## config.mk

```make
export PLATFORM = ihp-sg13g2
export DESIGN_NAME = eth_tx_frame_sequencer
export DESIGN_NICKNAME = d
export VERILOG_FILES = /design/src/rtl/eth_tx_frame_sequencer_pkg.sv /design/src/rtl/eth_tx_frame_sequencer_crc32_byte_engine.sv /design/src/rtl/eth_tx_frame_sequencer.sv
export SDC_FILE = /design/constraint.sdc
export NUM_CORES = 1
export LEC_CHECK = 0
export BUFFER_PORTS_ARGS = -buffer_cell sg13g2_buf_2
export CAP_MARGIN = 10
export CORE_MARGIN = 25
export CORE_UTILIZATION = 62
export DETAILED_ROUTE_END_ITERATION = 6
export PLACE_DENSITY_LB_ADDON = 0.15
export SLEW_MARGIN = 10
export SYNTH_ARGS = -nofsm -noshare
export SYNTH_HDL_FRONTEND = slang
export SYNTH_SLANG_ARGS = --single-unit
```

## constraint.sdc

```tcl
create_clock -name clk -period 1.7 [get_ports clk]
set_input_delay 0.17 -clock clk [delete_from_list [all_inputs] [get_ports clk]]
set_output_delay 0.17 -clock clk [all_outputs]
set_load 0.01 [all_outputs]
```

## src/rtl/eth_tx_frame_sequencer_pkg.sv

```systemverilog
// Shared types, frame constants and the CRC-32 byte update for the
// Ethernet transmit frame sequencer.
package eth_tx_frame_sequencer_pkg;

    typedef enum logic [2:0] {
        ST_IDLE,
        ST_PRE,
        ST_SFD,
        ST_DATA,
        ST_PAD,
        ST_FCS,
        ST_DRAIN,
        ST_IFG
    } tx_state_t;

    typedef enum logic [1:0] {
        ERR_NONE     = 2'b00,
        ERR_UNDERRUN = 2'b01,
        ERR_OVERSIZE = 2'b10
    } tx_err_t;

    localparam logic [7:0] PREAMBLE_BYTE = 8'h55;
    localparam logic [7:0] SFD_BYTE      = 8'hD5;

    localparam int MIN_FRAME_SIZE = 64;
    localparam int MAX_FRAME_SIZE = 1518;
    localparam int FCS_BYTES      = 4;
    localparam int MIN_DATA_BYTES = MIN_FRAME_SIZE - FCS_BYTES;
    localparam int MAX_DATA_BYTES = MAX_FRAME_SIZE - FCS_BYTES;

    localparam logic [31:0] CRC32_POLY_REFLECTED = 32'hEDB88320;
    // Good-frame residue written MSB-first; the reflected register holds
    // its bit reverse (0xDEBB20E3) after data+FCS have been folded in.
    localparam logic [31:0] CRC32_CONSTANT = 32'hC704DD7B;

    // Fold one byte into a reflected CRC-32 register, LSB first, no inversion.
    function automatic logic [31:0] crc32_update(input logic [31:0] crc, input logic [7:0] data);
        logic [31:0] c;
        c = crc ^ {24'd0, data};
        for (int i = 0; i < 8; i++) begin
            c = c[0] ? ((c >> 1) ^ CRC32_POLY_REFLECTED) : (c >> 1);
        end
        return c;
    endfunction

endpackage

```

## src/rtl/eth_tx_frame_sequencer_crc32_byte_engine.sv

```systemverilog
// Running CRC-32 register for the transmit path. Holds the reflected,
// non-inverted value; the sequencer complements it to form the FCS.
module crc32_byte_engine
    import eth_tx_frame_sequencer_pkg::*;
(
    input  logic        clk,
    input  logic        rst_n,
    input  logic        init,
    input  logic        en,
    input  logic [7:0]  data,
    output logic [31:0] crc
);

    // Seed to all-ones on reset or frame start, otherwise fold in one byte when enabled.
    always_ff @(posedge clk) begin
        if (!rst_n) begin
            crc <= '1;
        end else if (init) begin
            crc <= '1;
        end else if (en) begin
            crc <= crc32_update(crc, data);
        end
    end

endmodule

```

## src/rtl/eth_tx_frame_sequencer.sv

```systemverilog
// Transmit MAC sequencer: preamble, SFD, data, zero pad, FCS and inter-frame
// gap on a byte-wide PHY interface, with underrun/oversize abort and drain.
// Optional build macro TX_STATS_EN adds saturating frame statistics outputs.
module eth_tx_frame_sequencer #(
    parameter int PREAMBLE_LEN   = 7,
    parameter int IFG_BYTES      = 12,
    parameter int MIN_DATA_BYTES = eth_tx_frame_sequencer_pkg::MIN_DATA_BYTES,
    parameter int MAX_DATA_BYTES = eth_tx_frame_sequencer_pkg::MAX_DATA_BYTES
) (
    input  logic        clk,
    input  logic        rst_n,
    input  logic [7:0]  s_data,
    input  logic        s_valid,
    input  logic        s_last,
    output logic        s_ready,
    output logic [7:0]  tx_data,
    output logic        tx_en,
    output logic        busy,
    output logic        frame_done,
    output logic        frame_err,
    output logic [1:0]  err_code
`ifdef TX_STATS_EN
    ,
    output logic [31:0] stat_frames_ok,
    output logic [31:0] stat_frames_err,
    output logic [31:0] stat_pad_frames
`endif
);

    import eth_tx_frame_sequencer_pkg::*;

    tx_state_t   state, state_d;
    logic [7:0]  phase_cnt, phase_d, phase_inc;
    logic [10:0] byte_cnt, byte_d, byte_inc;
    logic [7:0]  tx_data_d;
    logic        tx_en_d, done_d, err_d, pad_entry;
    tx_err_t     err_q, err_q_d;
    logic        crc_init, crc_en;
    logic [7:0]  crc_data;
    logic [31:0] crc, fcs;

    assign phase_inc = phase_cnt + 8'd1;
    assign byte_inc  = byte_cnt + 11'd1;
    assign fcs       = ~crc;
    assign busy      = (state != ST_IDLE);
    assign err_code  = err_q;

    crc32_byte_engine u_crc (
        .clk   (clk),
        .rst_n (rst_n),
        .init  (crc_init),
        .en    (crc_en),
        .data  (crc_data),
        .crc   (crc)
    );

    // Next-state, next-output and CRC control decode for the frame sequencer.
    always_comb begin
        state_d   = state;
        phase_d   = phase_cnt;
        byte_d    = byte_cnt;
        tx_data_d = 8'h00;
        tx_en_d   = 1'b0;
        done_d    = 1'b0;
        err_d     = 1'b0;
        err_q_d   = err_q;
        crc_init  = 1'b0;
        crc_en    = 1'b0;
        crc_data  = 8'h00;
        s_ready   = 1'b0;
        pad_entry = 1'b0;
        case (state)
            ST_IDLE: begin
                if (s_valid) begin
                    state_d = ST_PRE;
                    phase_d = '0;
                    err_q_d = ERR_NONE;
                end
            end
            ST_PRE: begin
                tx_en_d   = 1'b1;
                tx_data_d = PREAMBLE_BYTE;
                phase_d   = phase_inc;
                if (phase_cnt == 8'(PREAMBLE_LEN - 1)) begin
                    state_d = ST_SFD;
                end
            end
            ST_SFD: begin
                tx_en_d   = 1'b1;
                tx_data_d = SFD_BYTE;
                crc_init  = 1'b1;
                byte_d    = '0;
                state_d   = ST_DATA;
            end
            ST_DATA: begin
                s_ready = 1'b1;
                if (!s_valid) begin
                    err_d   = 1'b1;
                    err_q_d = ERR_UNDERRUN;
                    state_d = ST_DRAIN;
                end else begin
                    tx_en_d   = 1'b1;
                    tx_data_d = s_data;
                    crc_en    = 1'b1;
                    crc_data  = s_data;
                    byte_d    = byte_inc;
                    if (s_last) begin
                        phase_d = '0;
                        if (byte_inc < 11'(MIN_DATA_BYTES)) begin
                            state_d   = ST_PAD;
                            pad_entry = 1'b1;
                        end else begin
                            state_d = ST_FCS;
                        end
                    end else if (byte_inc == 11'(MAX_DATA_BYTES)) begin
                        // The byte that reaches the limit still goes out; the frame dies after it.
                        err_d   = 1'b1;
                        err_q_d = ERR_OVERSIZE;
                        state_d = ST_DRAIN;
                    end
                end
            end
            ST_PAD: begin
                tx_en_d = 1'b1;
                crc_en  = 1'b1;
                byte_d  = byte_inc;
                if (byte_inc == 11'(MIN_DATA_BYTES)) begin
                    state_d = ST_FCS;
                    phase_d = '0;
                end
            end
            ST_FCS: begin
                tx_en_d   = 1'b1;
                tx_data_d = fcs[{phase_cnt[1:0], 3'b000} +: 8];
                phase_d   = phase_inc;
                if (phase_cnt == 8'd3) begin
                    done_d  = 1'b1;
                    state_d = ST_IFG;
                    phase_d = '0;
                end
            end
            ST_DRAIN: begin
                s_ready = 1'b1;
                if (s_valid && s_last) begin
                    state_d = ST_IFG;
                    phase_d = '0;
                end
            end
            ST_IFG: begin
                // The IDLE cycle that follows supplies the final idle byte-time.
                phase_d = phase_inc;
                if (phase_inc >= 8'(IFG_BYTES - 1)) begin
                    state_d = ST_IDLE;
                end
            end
            default: state_d = ST_IDLE;
        endcase
    end

    // State, counters and registered PHY-side outputs.
    always_ff @(posedge clk) begin
        if (!rst_n) begin
            state      <= ST_IDLE;
            phase_cnt  <= '0;
            byte_cnt   <= '0;
            tx_data    <= 8'h00;
            tx_en      <= 1'b0;
            frame_done <= 1'b0;
            frame_err  <= 1'b0;
            err_q      <= ERR_NONE;
        end else begin
            state      <= state_d;
            phase_cnt  <= phase_d;
            byte_cnt   <= byte_d;
            tx_data    <= tx_data_d;
            tx_en      <= tx_en_d;
            frame_done <= done_d;
            frame_err  <= err_d;
            err_q      <= err_q_d;
        end
    end

`ifdef TX_STATS_EN
    function automatic logic [31:0] sat_inc(input logic [31:0] v);
        return (v == '1) ? v : v + 32'd1;
    endfunction

    // Saturating counts of good, aborted and padded frames.
    always_ff @(posedge clk) begin
        if (!rst_n) begin
            stat_frames_ok  <= '0;
            stat_frames_err <= '0;
            stat_pad_frames <= '0;
        end else begin
            if (done_d)    stat_frames_ok  <= sat_inc(stat_frames_ok);
            if (err_d)     stat_frames_err <= sat_inc(stat_frames_err);
            if (pad_entry) stat_pad_frames <= sat_inc(stat_pad_frames);
        end
    end
`endif

endmodule

```

[After elaboration in Yosys (flattened, before gate mapping)]
Cells that the tools add are included.
Storage, ports and cells
  register bits after elaboration: 67
  latch bits: 0
  bits in writable memories: 0
  ROM bits: 0
  bits of input ports: 12
  output and inout bits: 15
  logic and storage cells: 108
  memories kept: 0
Operators by class
  $add $sub $neg: 2
  multiply operators: 0
  div/mod/pow operators: 0
  magnitude comparators: 2
  eq/ne operators: 22
  shifts and indexed selects: 1
  multiplexer cells: 45
  bitwise gates (word level): 11
  reduce and logical (&&, ||, !) cells: 16
Operator list (number)
  $mux 32: 8
  $not 13->14: 8
  $mux 8: 8
  $pmux 8 s6: 1
  $pmux 11 s3: 1
  $not 32->32: 1
  $pmux 8 s4: 1
  $shiftx 32x6->8: 1
  $xor 32x8->32: 1
  $mux 3: 9
  $pmux 3 s8: 1
  $ne 2x2->1 const B: 8
  $eq 3x3->1 const B: 4
  $add 11x1->11 const B: 1
  $eq 11x11->1 const B: 1
  $eq 11x6->1 const B: 1
  $lt 11x6->1 const B: 1
  $mux 11: 1
  $add 8x1->8 const B: 1
  $eq 8x2->1 const B: 1
  $eq 8x3->1 const B: 1
  $ge 8x4->1 const B: 1
  $mux 1: 8
  $mux 2: 4
  other kinds (18): 26

[Logic depth before layout (Yosys ltp)]
Gate-level depths: netlist (run 1).
  depth in word-level cells: 19
  gate-level depth with buffers: 11
  mapped depth without buffers: 7

[Modules after synthesis]
From an unflattened synthesis (run 1), not the netlist that was laid out.
Unflattened totals
  cells, all modules: 498
  area total of the unflattened synthesis: 7792.3 um^2
By module, submodules not included
  eth_tx_frame_sequencer: instances 1, cells an instance 292, area an instance 4370.5 um^2, sequential area each 1714.6 um^2
  crc32_byte_engine: instances 1, cells an instance 206, area an instance 3421.8 um^2, sequential area each 1567.6 um^2

[Worst setup path after synthesis (run 1)]
OpenSTA, ideal clock, no wires.
  kind: register to register
  start: register state[2]
  end: register u_crc.crc[21]
  setup time: 0.127 ns
  arrival time: 1.344 ns
  required time: 1.573 ns
  slack: 0.229 ns
  cell stages (with the launch flop): 10
  path buffers: 2
  clock period less this slack: 1.471 ns
  path through: dfrbpq_1 > buf_16 > nand3b_1 > buf_4 > nor3_2 > xnor2_1 > xnor2_1 > xor2_1 > mux2_1 > o21ai_1
Between the ends
  cells in the longest elaborated chain, start to end: 15
  elaborated cells between the ends (all ways): 21
  classes of those cells: eq/ne (3); mux (11); bitwise (6); reduce/logical (1)
Ends and longest elaborated chain
  from (decl): RTL line eth_tx_frame_sequencer.sv:32  | tx_state_t state, state_d;
  from (signal assigned): RTL line eth_tx_frame_sequencer.sv:172  | state <= state_d;
  $eq 3x2->1: RTL line eth_tx_frame_sequencer.sv:72  | case (state)
  $mux 8: RTL line eth_tx_frame_sequencer.sv:72
  $xor 32x8->32: RTL line eth_tx_frame_sequencer_pkg.sv:39  | c = crc ^ {24'd0, data};
  $mux 32 (2 in series): RTL line eth_tx_frame_sequencer_pkg.sv:41  | c = c[0] ? ((c >> 1) ^ CRC32_POLY_REFLECTED) : (c >> 1);
  $not 13->14 (no source line)
  $mux 32 (2 in series): RTL line eth_tx_frame_sequencer_pkg.sv:41
  $not 13->14 (no source line)
  $mux 32: RTL line eth_tx_frame_sequencer_pkg.sv:41
  $not 13->14 (no source line)
  $mux 32 (2 in series): RTL line eth_tx_frame_sequencer_pkg.sv:41
  $not 13->14 (no source line)
  $mux 32: RTL line eth_tx_frame_sequencer_pkg.sv:41
  to (signal assigned): RTL line eth_tx_frame_sequencer_crc32_byte_engine.sv:21  | crc <= crc32_update(crc, data);
  to (decl): RTL line eth_tx_frame_sequencer_crc32_byte_engine.sv:11  | output logic [31:0] crc
Parallel ways exist; a longest one is shown, timed or not.
A chain may end at the register's enable or synchronous reset.

[Worst setup path after layout (run 1)]
  start: register state[2]
  end: register u_crc.crc[19]
Between the ends
  cells in the longest elaborated chain, start to end: 16
  elaborated cells between the ends (all ways): 23
  classes of those cells: eq/ne (3); mux (11); bitwise (8); reduce/logical (1)
Ends and longest elaborated chain (RTL line)
  $eq 3x2->1: eth_tx_frame_sequencer.sv:72
  $mux 8: eth_tx_frame_sequencer.sv:72
  $xor 32x8->32: eth_tx_frame_sequencer_pkg.sv:39
  $mux 32 (2 in series): eth_tx_frame_sequencer_pkg.sv:41
  $not 13->14 (no source line)
  $mux 32: eth_tx_frame_sequencer_pkg.sv:41
  $not 13->14 (no source line)
  $mux 32 (2 in series): eth_tx_frame_sequencer_pkg.sv:41
  $not 13->14 (no source line)
  $mux 32: eth_tx_frame_sequencer_pkg.sv:41
  $not 13->14 (no source line)
  $mux 32: eth_tx_frame_sequencer_pkg.sv:41
  $not 13->14 (no source line)
  $mux 32: eth_tx_frame_sequencer_pkg.sv:41
Parallel ways exist; a longest one is shown, timed or not.

==> results of run 1 <==
==> worst min path at each step <==
| stage | endpoint | slack [ps] |
|---|---|---|
| 2_1_floorplan | phase_cnt[6] | 300 |
| 3_3_place_gp | err_code[0] | 300 |
| 3_5_place_dp | err_code[0] | 310 |
| 4_1_cts | tx_data[7] | 30 |
| 5_1_grt | frame_err | 90 |
| 6_report | frame_err | 110 |
==> layout by cell type, fill, tap and decap left out, drive strengths merged, types with 7 or more instances in the layout <==
master | synthesis | layout
dfrbpq | 67 | 67
buf | 50 | 117
nor2b | 14 | 14
o21ai | 56 | 56
a21oi | 34 | 34
xor2 | 23 | 23
nand2b | 9 | 9
nand2 | 40 | 40
inv | 14 | 27
nor2 | 70 | 70
nand4 | 8 | 8
tiehi | 1 | 67
and2 | 9 | 9
mux4 | 8 | 8
xnor2 | 61 | 61
nand3b | 7 | 7
nor3 | 28 | 28
nand3 | 25 | 25
==> metal layers <==
metal / wire, um / track usage
Metal5: 0 / 0
Metal4: 1040 / 0.00431
Metal3: 7520 / 0.131
Metal2: 8200 / 0.205
==> logic make-up after synthesis <==
family	after synthesis
AND/OR/NAND/NOR	223
XOR/XNOR	84
multiplexers	13
flip-flops	67
buffers and inverters	64
AO/OA/AOI/OAI	98
other	1
==> power groups by stage <==
stage	Sequential, W	Clock, W	Combinational [W]
6_report	0.00221	0.00122	0.000921
3_3_place_gp	0.00222	0	0.000828
5_1_grt	0.00221	0.00131	0.000999
4_1_cts	0.00220	0.00123	0.000854
2_1_floorplan	0.00220	0	0.000668
3_5_place_dp	0.00222	0	0.000846
==> final cells by class <==
| type | instances | area (um^2) | area share |
|---|---|---|---|
| multi-input cells | 418 | 4490 | 0.465 |
| tie cells | 67 | 486 | 0.0503 |
| clock inverters | 13 | 70.8 | 0.00732 |
| repair buffers | 101 | 864 | 0.0893 |
| flip-flops and latches | 67 | 3290 | 0.340 |
| inverters | 14 | 78.0 | 0.00807 |
| clock buffers | 17 | 392 | 0.0405 |
==> state kept, by name, summed over array words and instances (netlist names) <==
signal and flops:
phase_cnt 8, frame_err 1, tx_en 1, state 3, frame_done 1, u_crc.crc 32
byte_cnt 11, err_code 2, tx_data 8
==> worst max-delay path, cell delays in order, from the launching register on <==
cell and delay, ps:
dfrbpq_2 200, nand3b_1 150, buf_4 130, nor3_2 130, xnor2_1 260, xnor2_1 240, buf_2 150, xor2_1 120
xnor2_1 80, o21ai_1 100
==> what timing repair did <==
item                                    CTS  global route
hold endpoints to repair                  0             1
setup buffers                             0            17
endpoints found under the setup margin    0            37
gates resized for setup                   0             8
hold buffers                              0             1
==> through the flow <==
stage | setup slack, ps | hold slack [ps] | TNS, ps | power [W] | instances
CTS | 20.2 | 26.5 | 0 | 0.00429 | 680
global placement | 70.8 | 303 | 0 | 0.00305 | 650
floorplan | 229 | 303 | 0 | 0.00287 | 616
finish | 1.67 | 112 | 0 | 0.00434 | 697
detailed placement | 34.1 | 308 | 0 | 0.00307 | 650
global route | -102 | 94.5 | -586 | 0.00452 | 697
==> results by group, run 1 <==
Run status
  – Status: finished, violations left
  – Failing checks: max-fanout violations

Worst setup path
  – RR Endpoint: u_crc.crc[19]
  – Worst reg2reg setup slack: 2 ps
  – End point of the critical path: u_crc.crc[19]
  – Data required, critical path: 1910 ps
  – Worst Setup SP: state[2]
  – Crit start category: register
  – Crit Path Class: register to register
  – Critical R2R Launch: state[2]
  – Crit-path max FO: 5
  – Worst setup EP type: register
  – Reg2reg path depth: 9
  – Worst EP arrival: 1900 ps

Layout
  – Antenna cells: 0
  – Fill count: 595
  – Layout Nets: 698
  – Area Growth Syn to Fin: 15.8%
  – Post-route cell area: 9670 um^2
  – Share of post-route cells with drive strength above 1: 0.105
  – Core Util, Final: 0.740

Clocking
  – CTS tree: done
  – Clock sink total: 67
  – Clock latency on the worst-skew pair: 340 ps
  – H-tree Lvls: 4
  – Root buffer cell: buf_4
  – Clk buf depth: 2
  – Clock transition at path regs: 40 ps
  – Number of CTS-inserted buffers: 17

Routing
  – DRC Markers: 0
  – Avg Vias per Cell: 6.13
  – Vias: 4,272
  – Detailed Route Iter0 Violations: 427
  – Overall routed net length: 16,800 um
  – Post-route ant nets: 0
  – DR WL/cell: 24.0 um
  – DR pass1 iterations: 4

Worst hold path
  – Hold Path Stages: 3
  – Worst hold path class: input pin to register
  – Worst Hold Launch: s_last

Synthesis
  – Ys flop type: dfrbpq_1
  – Synth warn: 1
  – Mux contribution to synthesized area: 0.0474
  – Largest family of logic cells by synthesized area: simple AND/OR/NAND/NOR gates
  – Area fraction in compound gates after synthesis: 0.109
  – Cell accounting for the most synthesized area: dfrbpq_1
  – Xor and xnor area share after synthesis: 0.146
  – Simple-gate area share of the yosys netlist: 0.234
  – Top-count cell post-synth: nor2_1
  – Register area share after synthesis: 0.393
  – Yosys reg bits: 67
  – Top cell type's share of synthesized area: 0.393
  – Synth area leaders: dfrbpq_1 (39%), xnor2_1 (11%), o21ai_1 (6.1%), nor2_1 (6.0%), xor2_1 (4.0%)
  – Avg Cell Area, Syn: 15.2 um^2
  – Post-Synthesis Cells: 550
  – Synth cell count leaders: nor2_1 (69), dfrbpq_1 (67), xnor2_1 (61)
  – Synth Cell Area: 8350 um^2
  – Cell variety after synth: 34

Job
  – # Max-Cap Violations: 0

STA
  – Worst clock skew: 8.49 ps
  – Tightest Pin Transition: 422 ps
  – Fmax: 589 MHz
  – Final hold violations: 0
  – Max-slew violation count: 0
  – Period utilization: 0.999
  – Minimum clock period: 1700 ps
  – Max-slew headroom: 0.832
  – Final setup viols: 0
  – Number of max-fanout violations in the final report: 1

Pwr
  – NetSw: 0.00106 W
  – Worst vdd ir: 8.47 mV
  – Pint: 0.00329 W
  – Gate power share: 0.212
  – PwrDens: 449 nW/um^2
  – Sequential share of power: 0.508
  – P_leak: 266 nW
  – Power share of the clock group: 0.280
  – Switching Share: 0.243

Place
  – IO buf count: 26
  – RD Place Congestion: 0.516
  – Dpl hpwl: 12,500 um
  – Dpl cell area: 9030 um^2

Global routing
  – Pin count of the biggest net entering global routing: 17
  – GR Overflow Total: 0
  – GRT Overall Usage: 0.0829
  – Initial antenna violation count: 0
  – Vias in the first global route: 4,193
  – Global-route wire length before repair: 26,800 um

Floorplan
  – Tap Cells: 0
  – Die Y: 166 um
  – Site row count: 30
  – Die width: 166 um
  – Ports: 27
  – Core box area: 13,100 um^2
  – Die ar.: 27,600 um^2
  – Initial Util: 0.639
Power figures use the tool's default switching activity.
==> run 2: changes to the inputs <==
==> constraint.sdc (replaced) <==
create_clock -name clk -period 1.9 [get_ports clk]
set_input_delay 0.095 -clock clk [delete_from_list [all_inputs] [get_ports clk]]
set_output_delay 0.095 -clock clk [all_outputs]
set_load 0.01 [all_outputs]
==> run 2 against run 1 <==
  * The flow still finishes with violations (max-fanout violations)
  * Final area shrank 2.4%
  * Sequential share of layout area increased by 0.80 points
  * Non-clock buffer count is 26 lower
  * Hold slack got worse by 50 ps
  * Register-to-register slack better by 160 ps
==> results by group, run 2 (same netlist as run 1, synthesis figures left out) <==
Layout
  – Most common cell after layout, fill and taps aside: nor2_1
  – Most frequent cells in the layout: nor2_1 (69), dfrbpq_1 (67), tiehi (67)
  – Most flop-heavy register: u_crc.crc
  – Reg area: 3280 um^2 (-0.11%)
  – Non-Filler Instances: 671 (-3.7%)
  – Antenna cells: 0 (unchanged)
  – Fill count: 637 (+7.1%)
  – Share of post-route cells with drive strength above 1: 0.0849 (-0.0198)
  – Layout Nets: 672 (-3.7%)
  – Largest regs: u_crc.crc x32, byte_cnt x11
  – Area Growth Syn to Fin: 13.0%
  – Area of the multi-input gates: 4480 um^2 (-0.20%)
  – Max reg flops: 32 (unchanged)
  – Post-route cell area: 9430 um^2 (-2.4%)

Worst setup path
  – Worst EP arrival: 1980 ps (+80 ps)
  – Critical Path Max Stage Delay: 350 ps (+90 ps)
  – Worst-path cell chain: dlygate4sd3_1 > buf_2 > nand3b_1 > buf_4 > nor3_2 > xnor2_1 > xnor2_1 > xor2_1 > mux2_1 > o21ai_1
  – Crit-path max FO: 8 (+3)
  – Crit start category: input pin
  – CP dominant cell by count: xnor2_1
  – Crit Path Class: input pin to register
  – Worst setup EP type: register
  – Data required, critical path: 2120 ps (+210 ps)
  – Max stage delay cell, worst path: dlygate4sd3_1

STA
  – Setup TNS Final: 0 ps (unchanged)
  – Max-slew violation count: 0 (unchanged)
  – Minimum clock period: 1770 ps
  – Min Hold Slack: 61.1 ps (-50.5 ps)
  – RSZ-0062 raised after global routing: no
  – Final setup viols: 0 (unchanged)
  – Worst clock skew: 5.89 ps (-2.60 ps)
  – Max-slew headroom: 0.830 (-0.00136)
  – Period utilization: 0.930
  – Fmax: 566 MHz
  – Final hold violations: 0 (unchanged)
  – Tightest Pin Transition: 426 ps (+3.40 ps)
  – Number of max-fanout violations in the final report: 1 (unchanged)

Global routing
  – GR Overflow Total: 0 (unchanged)
  – GRT Overall Usage: 0.0817 (-0.00116)
  – Pin count of the biggest net entering global routing: 17 (unchanged)
  – Vias in the first global route: 4,164 (-0.69%)
  – Initial antenna violation count: 0 (unchanged)
  – Global-route wire length before repair: 26,300 um (-1.9%)

Place
  – Dpl hpwl: 12,500 um (about the same)
  – IO buf count: 26 (unchanged)
  – Dpl cells: 638 (-1.8%)
  – Dpl cell area: 8930 um^2 (-1.2%)
  – RD Place Congestion: 0.527 (+2.3%)

Clocking
  – Clk buf depth: 2 (unchanged)
  – CTS tree: done
  – Clock transition at path regs: 30 ps (about the same)
  – Root buffer cell: buf_4
  – Clock sink total: 67 (unchanged)
  – H-tree Lvls: 4 (unchanged)
  – Number of CTS-inserted buffers: 17 (unchanged)
  – Clock latency on the worst-skew pair: 340 ps (about the same)

Pwr
  – P_leak: 271 nW (+1.9%)
  – Switching Share: 0.242 (-0.00166)
  – PwrDens: 406 nW/um^2 (-9.6%)
  – Gate power share: 0.203 (-0.009)
  – NetSw: 0.000926 W (-12%)
  – Pint: 0.00291 W (-12%)
  – Worst vdd ir: 6.80 mV (-20%)
  – Power share of the clock group: 0.282 (+0.002)
  – Sequential share of power: 0.515 (+0.007)

Routing
  – DR WL/cell: 24.2 um (+0.71%)
  – Overall routed net length: 16,200 um (-3.0%)
  – Post-route ant nets: 0 (unchanged)
  – Detailed Route Iter0 Violations: 330 (-23%)
  – Vias: 4,042 (-5.4%)
  – Avg Vias per Cell: 6.02 (-1.7%)
  – WL Metal4: 785 um (-24%)
  – DRC Markers: 0 (unchanged)
  – Metal2 wire length: 8060 um (-1.6%)
  – Metal3 wire len: 7360 um (-2.1%)
  – DR pass1 iterations: 4 (unchanged)

Floorplan
  – Core box area: 13,100 um^2 (unchanged)
  – Die Y: 166 um (unchanged)
  – Die ar.: 27,600 um^2 (unchanged)
  – Die width: 166 um (unchanged)
  – Tap Cells: 0 (unchanged)
  – Site row count: 30 (unchanged)
  – Initial Util: 0.639 (unchanged)
  – Ports: 27 (unchanged)

Run status
  – Status: finished, violations left
  – Failing checks: max-fanout violations

Worst hold path
  – Worst hold path class: input pin to register

Job
  – # Max-Cap Violations: 0 (unchanged)
## run 2: changes by cell type in the layout (fill, tap and decap cells not counted), sizes merged
| cell | delta |
|---|---|
| buf | -27 |
| dlygate4sd3 | +1 |
## run 2: critical path: cells and delay by family
family                 cells  cell delay, ps
XOR/XNOR                   3             600
buffers and inverters      3             650
multiplexers               1             190
AO/OA/AOI/OAI              1              70
AND/OR/NAND/NOR            2             390
## run 2: cell type report
| class | count | area share |
|---|---|---|
| timing repair buffer | 75 | 0.0681 |
| multi-input combinational | 418 | 0.475 |
| inverter | 14 | 0.00827 |
| sequential | 67 | 0.348 |
| tie | 67 | 0.0515 |
| clock inverter | 13 | 0.00750 |
| clock buffer | 17 | 0.0415 |
## run 2: metrics by stage
step	total power (W)	setup slack (ps)	util
floorplan	0.00257	429	-
global placement	0.00272	229	0.683
detailed placement	0.00274	170	0.683
CTS	0.00383	153	0.721
global route	0.00400	28.4	0.722
finish	0.00383	132	0.722
## run 2: final timing paths
check	from	end	slack (ps)	cells after the start
setup / recovery	s_valid	u_crc.crc[22]	130	10
hold / removal	s_last	frame_err	60	3
setup reg to reg	state[1]	u_crc.crc[22]	160	8
hold reg to reg	err_code[0]	err_code[0]	310	2
## run 2: power groups by stage
| stage | sequential, W | combinational, W | clock (W) |
|---|---|---|---|
| 6_report | 0.00197 | 0.000777 | 0.00108 |
| 5_1_grt | 0.00198 | 0.000849 | 0.00117 |
| 4_1_cts | 0.00197 | 0.000760 | 0.00110 |
| 3_5_place_dp | 0.00199 | 0.000751 | 0 |
| 3_3_place_gp | 0.00199 | 0.000733 | 0 |
| 2_1_floorplan | 0.00197 | 0.000598 | 0 |
## run 2: timing repair
| item | CTS | global route |
|---|---|---|
| endpoints found under the setup margin | 0 | 3 |
| setup buffers | 0 | 1 |
| hold buffers | 2 | 0 |
| hold endpoints to repair | 4 | 0 |
| resized for setup | 0 | 0 |
## run 2: per-layer routing
layer / GRT usage / part of all wire
Metal3: 0.131 / 0.45
Metal5: 0 / 0.0024
Metal2: 0.203 / 0.50
Metal4: 0.00128 / 0.048
==> run 3: changes to the inputs <==
--- a/config.mk
+++ b/config.mk
@@ -5,11 +5,13 @@
 export SDC_FILE = /design/constraint.sdc
 export NUM_CORES = 1
 export LEC_CHECK = 0
+export ABC_AREA = 1
 export BUFFER_PORTS_ARGS = -buffer_cell sg13g2_buf_2
 export CAP_MARGIN = 10
 export CORE_MARGIN = 25
-export CORE_UTILIZATION = 62
+export CORE_UTILIZATION = 61
 export DETAILED_ROUTE_END_ITERATION = 6
+export GPL_TIMING_DRIVEN = 0
 export PLACE_DENSITY_LB_ADDON = 0.15
 export SLEW_MARGIN = 10
 export SYNTH_ARGS = -nofsm -noshare
==> run 3 against run 2 <==
  * The flow still finishes with violations (max-fanout violations)
  * Largest cell class unchanged
  * Critical path depth rose by 4
  * Utilization rose by 7.0 points
  * Clock power barely moved
  * Critical endpoint is now u_crc.crc[21]
  * Highest routed layer unchanged
  * Non-clock buffer count rose by 56
  * Sequential share of layout area fell by 1.1 points
  * Register-to-register slack got worse by 150 ps
  * Clock-buffer cell count did not move
  * Final cell count rose by 14%
==> results by group, run 3 <==
STA
  – Final setup viols: 0 (unchanged)
  – Setup TNS Final: 0 ps (unchanged)
  – Minimum clock period: 1890 ps (+119 ps)
  – RSZ-0062 raised after global routing: yes
  – Tightest Pin Transition: 296 ps (-130 ps)
  – PnR worst setup slack: 13.5 ps (-119 ps)
  – Number of max-fanout violations in the final report: 1 (unchanged)
  – Min Hold Slack: 22.6 ps (-38.4 ps)
  – Worst clock skew: 4.01 ps (-1.88 ps)
  – Period utilization: 0.993 (+0.0626)
  – Final hold violations: 0 (unchanged)
  – Max-slew headroom: 0.882 (+0.0518)
  – Max-slew violation count: 0 (unchanged)
  – Fmax: 530 MHz (-6.3%)

Routing
  – DR WL/cell: 23.2 um (-4.2%)
  – DR pass1 iterations: 5 (+1)
  – Vias: 4,622 (+14%)
  – Avg Vias per Cell: 6.06 (+0.56%)
  – Detailed Route Iter0 Violations: 634 (+92%)
  – Metal3 wire len: 7720 um (+4.9%)
  – Metal2 wire length: 8400 um (+4.2%)
  – Overall routed net length: 17,700 um (+8.9%)
  – Post-route ant nets: 0 (unchanged)
  – WL Metal4: 1480 um (+88%)
  – DRC Markers: 0 (unchanged)

Floorplan
  – Die Y: 163 um (-1.8%)
  – Die width: 163 um (-1.8%)
  – Die ar.: 26,600 um^2 (-3.5%)
  – Tap Cells: 0 (unchanged)
  – Core box area: 12,300 um^2 (-5.8%)
  – Site row count: 29 (-3.3%)
  – Initial Util: 0.634 (-0.00506)
  – Ports: 27 (unchanged)

Layout
  – Antenna cells: 0 (unchanged)
  – Most flop-heavy register: u_crc.crc
  – Post-route cell area: 9760 um^2 (+3.4%)
  – Fill count: 503 (-21%)
  – Core Util, Final: 0.793 (+0.0703)
  – Layout Nets: 764 (+14%)
  – Max reg flops: 32 (unchanged)
  – Share of post-route cells with drive strength above 1: 0.123 (+0.0383)
  – Most frequent cells in the layout: a21oi_1 (79), buf_1 (79), nand2_1 (73)
  – Largest regs: u_crc.crc x32, byte_cnt x11
  – Area Growth Syn to Fin: 25.0%

Synthesis
  – Synth cell count leaders: a21oi_1 (79), nand2_1 (75), dfrbpq_1 (67)
  – Synth area leaders: dfrbpq_1 (42%), xnor2_1 (10%), a21oi_1 (9.2%), nand2_1 (7.0%), o21ai_1 (5.9%)
  – Register area share after synthesis: 0.420 (+0.0273)
  – Synth Cell Area: 7810 um^2 (-6.5%)
  – Yosys reg bits: 67 (unchanged)
  – Avg Cell Area, Syn: 14.0 um^2 (-7.8%)
  – Ys flop type: dfrbpq_1
  – Top cell type's share of synthesized area: 0.420 (+0.0273)
  – Cell accounting for the most synthesized area: dfrbpq_1
  – Synth warn: 1 (unchanged)
  – Top-count cell post-synth: a21oi_1
  – Post-Synthesis Cells: 558 (+1.5%)
  – Cell variety after synth: 33 (-2.9%)

Pwr
  – PwrDens: 664 nW/um^2 (+64%)
  – Worst vdd ir: 14.8 mV (+120%)
  – P_leak: 227 nW (-16%)

Global routing
  – Routing usage on Metal3: 0.141 (+0.00998)
  – Metal2 Track Usage GR: 0.225 (+0.0228)
  – GRT Metal4 Usage: 0.000687 (-0.000591)
  – Global-route wire length before repair: 26,900 um (+2.0%)
  – GR peak layer: Metal2
  – GRT Overall Usage: 0.0894 (+0.00764)
  – GR Overflow Total: 0 (unchanged)
  – Initial antenna violation count: 0 (unchanged)
  – Vias in the first global route: 4,162 (-0.048%)
  – Pin count of the biggest net entering global routing: 17 (unchanged)

Clocking
  – Clock transition at path regs: 30 ps (about the same)
  – Clock latency on the worst-skew pair: 330 ps (about the same)
  – Clk buf depth: 2 (unchanged)
  – Root buffer cell: buf_4
  – Number of CTS-inserted buffers: 17 (unchanged)
  – CTS tree: done
  – H-tree Lvls: 4 (unchanged)
  – Clock sink total: 67 (unchanged)

Worst setup path
  – Data required, critical path: 2110 ps (about the same)
  – Max stage delay cell, worst path: xnor2_1
  – Crit-path max FO: 7 (-1)
  – Worst EP arrival: 2090 ps (+110 ps)
  – Reg2reg path depth: 14 (+6)
  – Crit start category: register
  – Critical Path Max Stage Delay: 240 ps (-110 ps)
  – Crit Path Class: register to register
  – Worst setup EP type: register
  – Worst-path cell chain: buf_8 > nand2_2 > nor2_2 > nand2_2 > inv_4 > nand2_1 > xnor2_1 > xnor2_1 > buf_1 > xor2_1 > buf_2 > nor2_2 > o21ai_1 > nand2_1

Place
  – Post-Place Worst Slack: -621 ps (-791 ps)
  – Dpl cell area: 8670 um^2 (-2.9%)
  – IO buf count: 25 (-3.8%)
  – RD Place Congestion: 0.536 (+1.6%)
  – Dpl hpwl: 12,500 um (-0.53%)

Run status
  – Status: finished, violations left
  – Failing checks: max-fanout violations

Worst hold path
  – Hold Path Stages: 3 (unchanged)
  – Worst hold path class: input pin to register

Job
  – # Max-Cap Violations: 0 (unchanged)
[run 3: cell count changes after synthesis, moves of 8 or more]
cell	before	now
nand2_1	40	75
xor2_1	23	14
buf_1	36	14
a21oi_1	34	79
nor3_1	21	9
nor2_1	69	54
mux4_1	8	0
nor2b_1	13	5
nand2_2	0	8
inv_1	13	50
[run 3: logic make-up (layout without fill, tap and decap cells)]
group / count (synthesis) / count (layout) / share of synthesized area
buffers and inverters: 76 / 215 / 0.0685
AND/OR/NAND/NOR: 205 / 205 / 0.216
XOR/XNOR: 68 / 68 / 0.126
AO/OA/AOI/OAI: 141 / 141 / 0.168
flip-flops: 67 / 67 / 0.420
other: 1 / 67 / 0.000929
[run 3: area by class of cell]
type	count	area, um^2	share of cell area
plain buffers	21	205	0.0210
clock buffers	17	392	0.0402
clock inverters	13	70.8	0.00725
inverters	54	319	0.0327
multi-input cells	414	4020	0.412
flip-flops and latches	67	3290	0.337
tie cells	67	486	0.0498
repair buffers	110	980	0.100
[run 3: timing repair]
action | CTS | global route
hold buffers | 5 | 1
pin swaps | 20 | 22
endpoints found under the setup margin | 43 | 44
setup buffers | 27 | 32
gates cloned | 0 | 0
gates resized for setup | 7 | 20
endpoints found under the hold margin | 6 | 1
[run 3: where the power goes]
part	total, W	switching (W)	internal [W]
sequential	0.00250	0.000195	0.00230
clock	0.00108	0.000429	0.000654
combinational	0.00290	0.00173	0.00117
total	0.00648	0.00236	0.00413
[run 3: worst max-delay path: cells and delay by family (launching register included)]
kind / cells / cell delay [ps]
xor gates and xnor gates: 3 / 560
buffers and inverters: 4 / 380
AOI/OAI and AO/OA: 1 / 140
and+or+nand+nor: 6 / 450
DFF: 1 / 200
[run 3: metal layers]
layer,up-vias,part of all wire
Metal3,305,0.44
Metal4,16,0.083
Metal2,2083,0.47
Metal5,-,0.0054
Metal1,2218,-
[run 3: final timing paths]
kind | start | endpoint | slack [ps]
max reg2reg | state[1] | u_crc.crc[21] | 10
min | s_data[7] | tx_data[7] | 20
max | state[1] | u_crc.crc[21] | 10
min reg2reg | err_code[1] | err_code[1] | 290
[run 3: through the flow]
step	total power [W]	std cells
global placement	0.00479	649
finish	0.00648	763
global route	0.00685	763
detailed placement	0.00494	670
floorplan	0.00430	624
CTS	0.00617	732
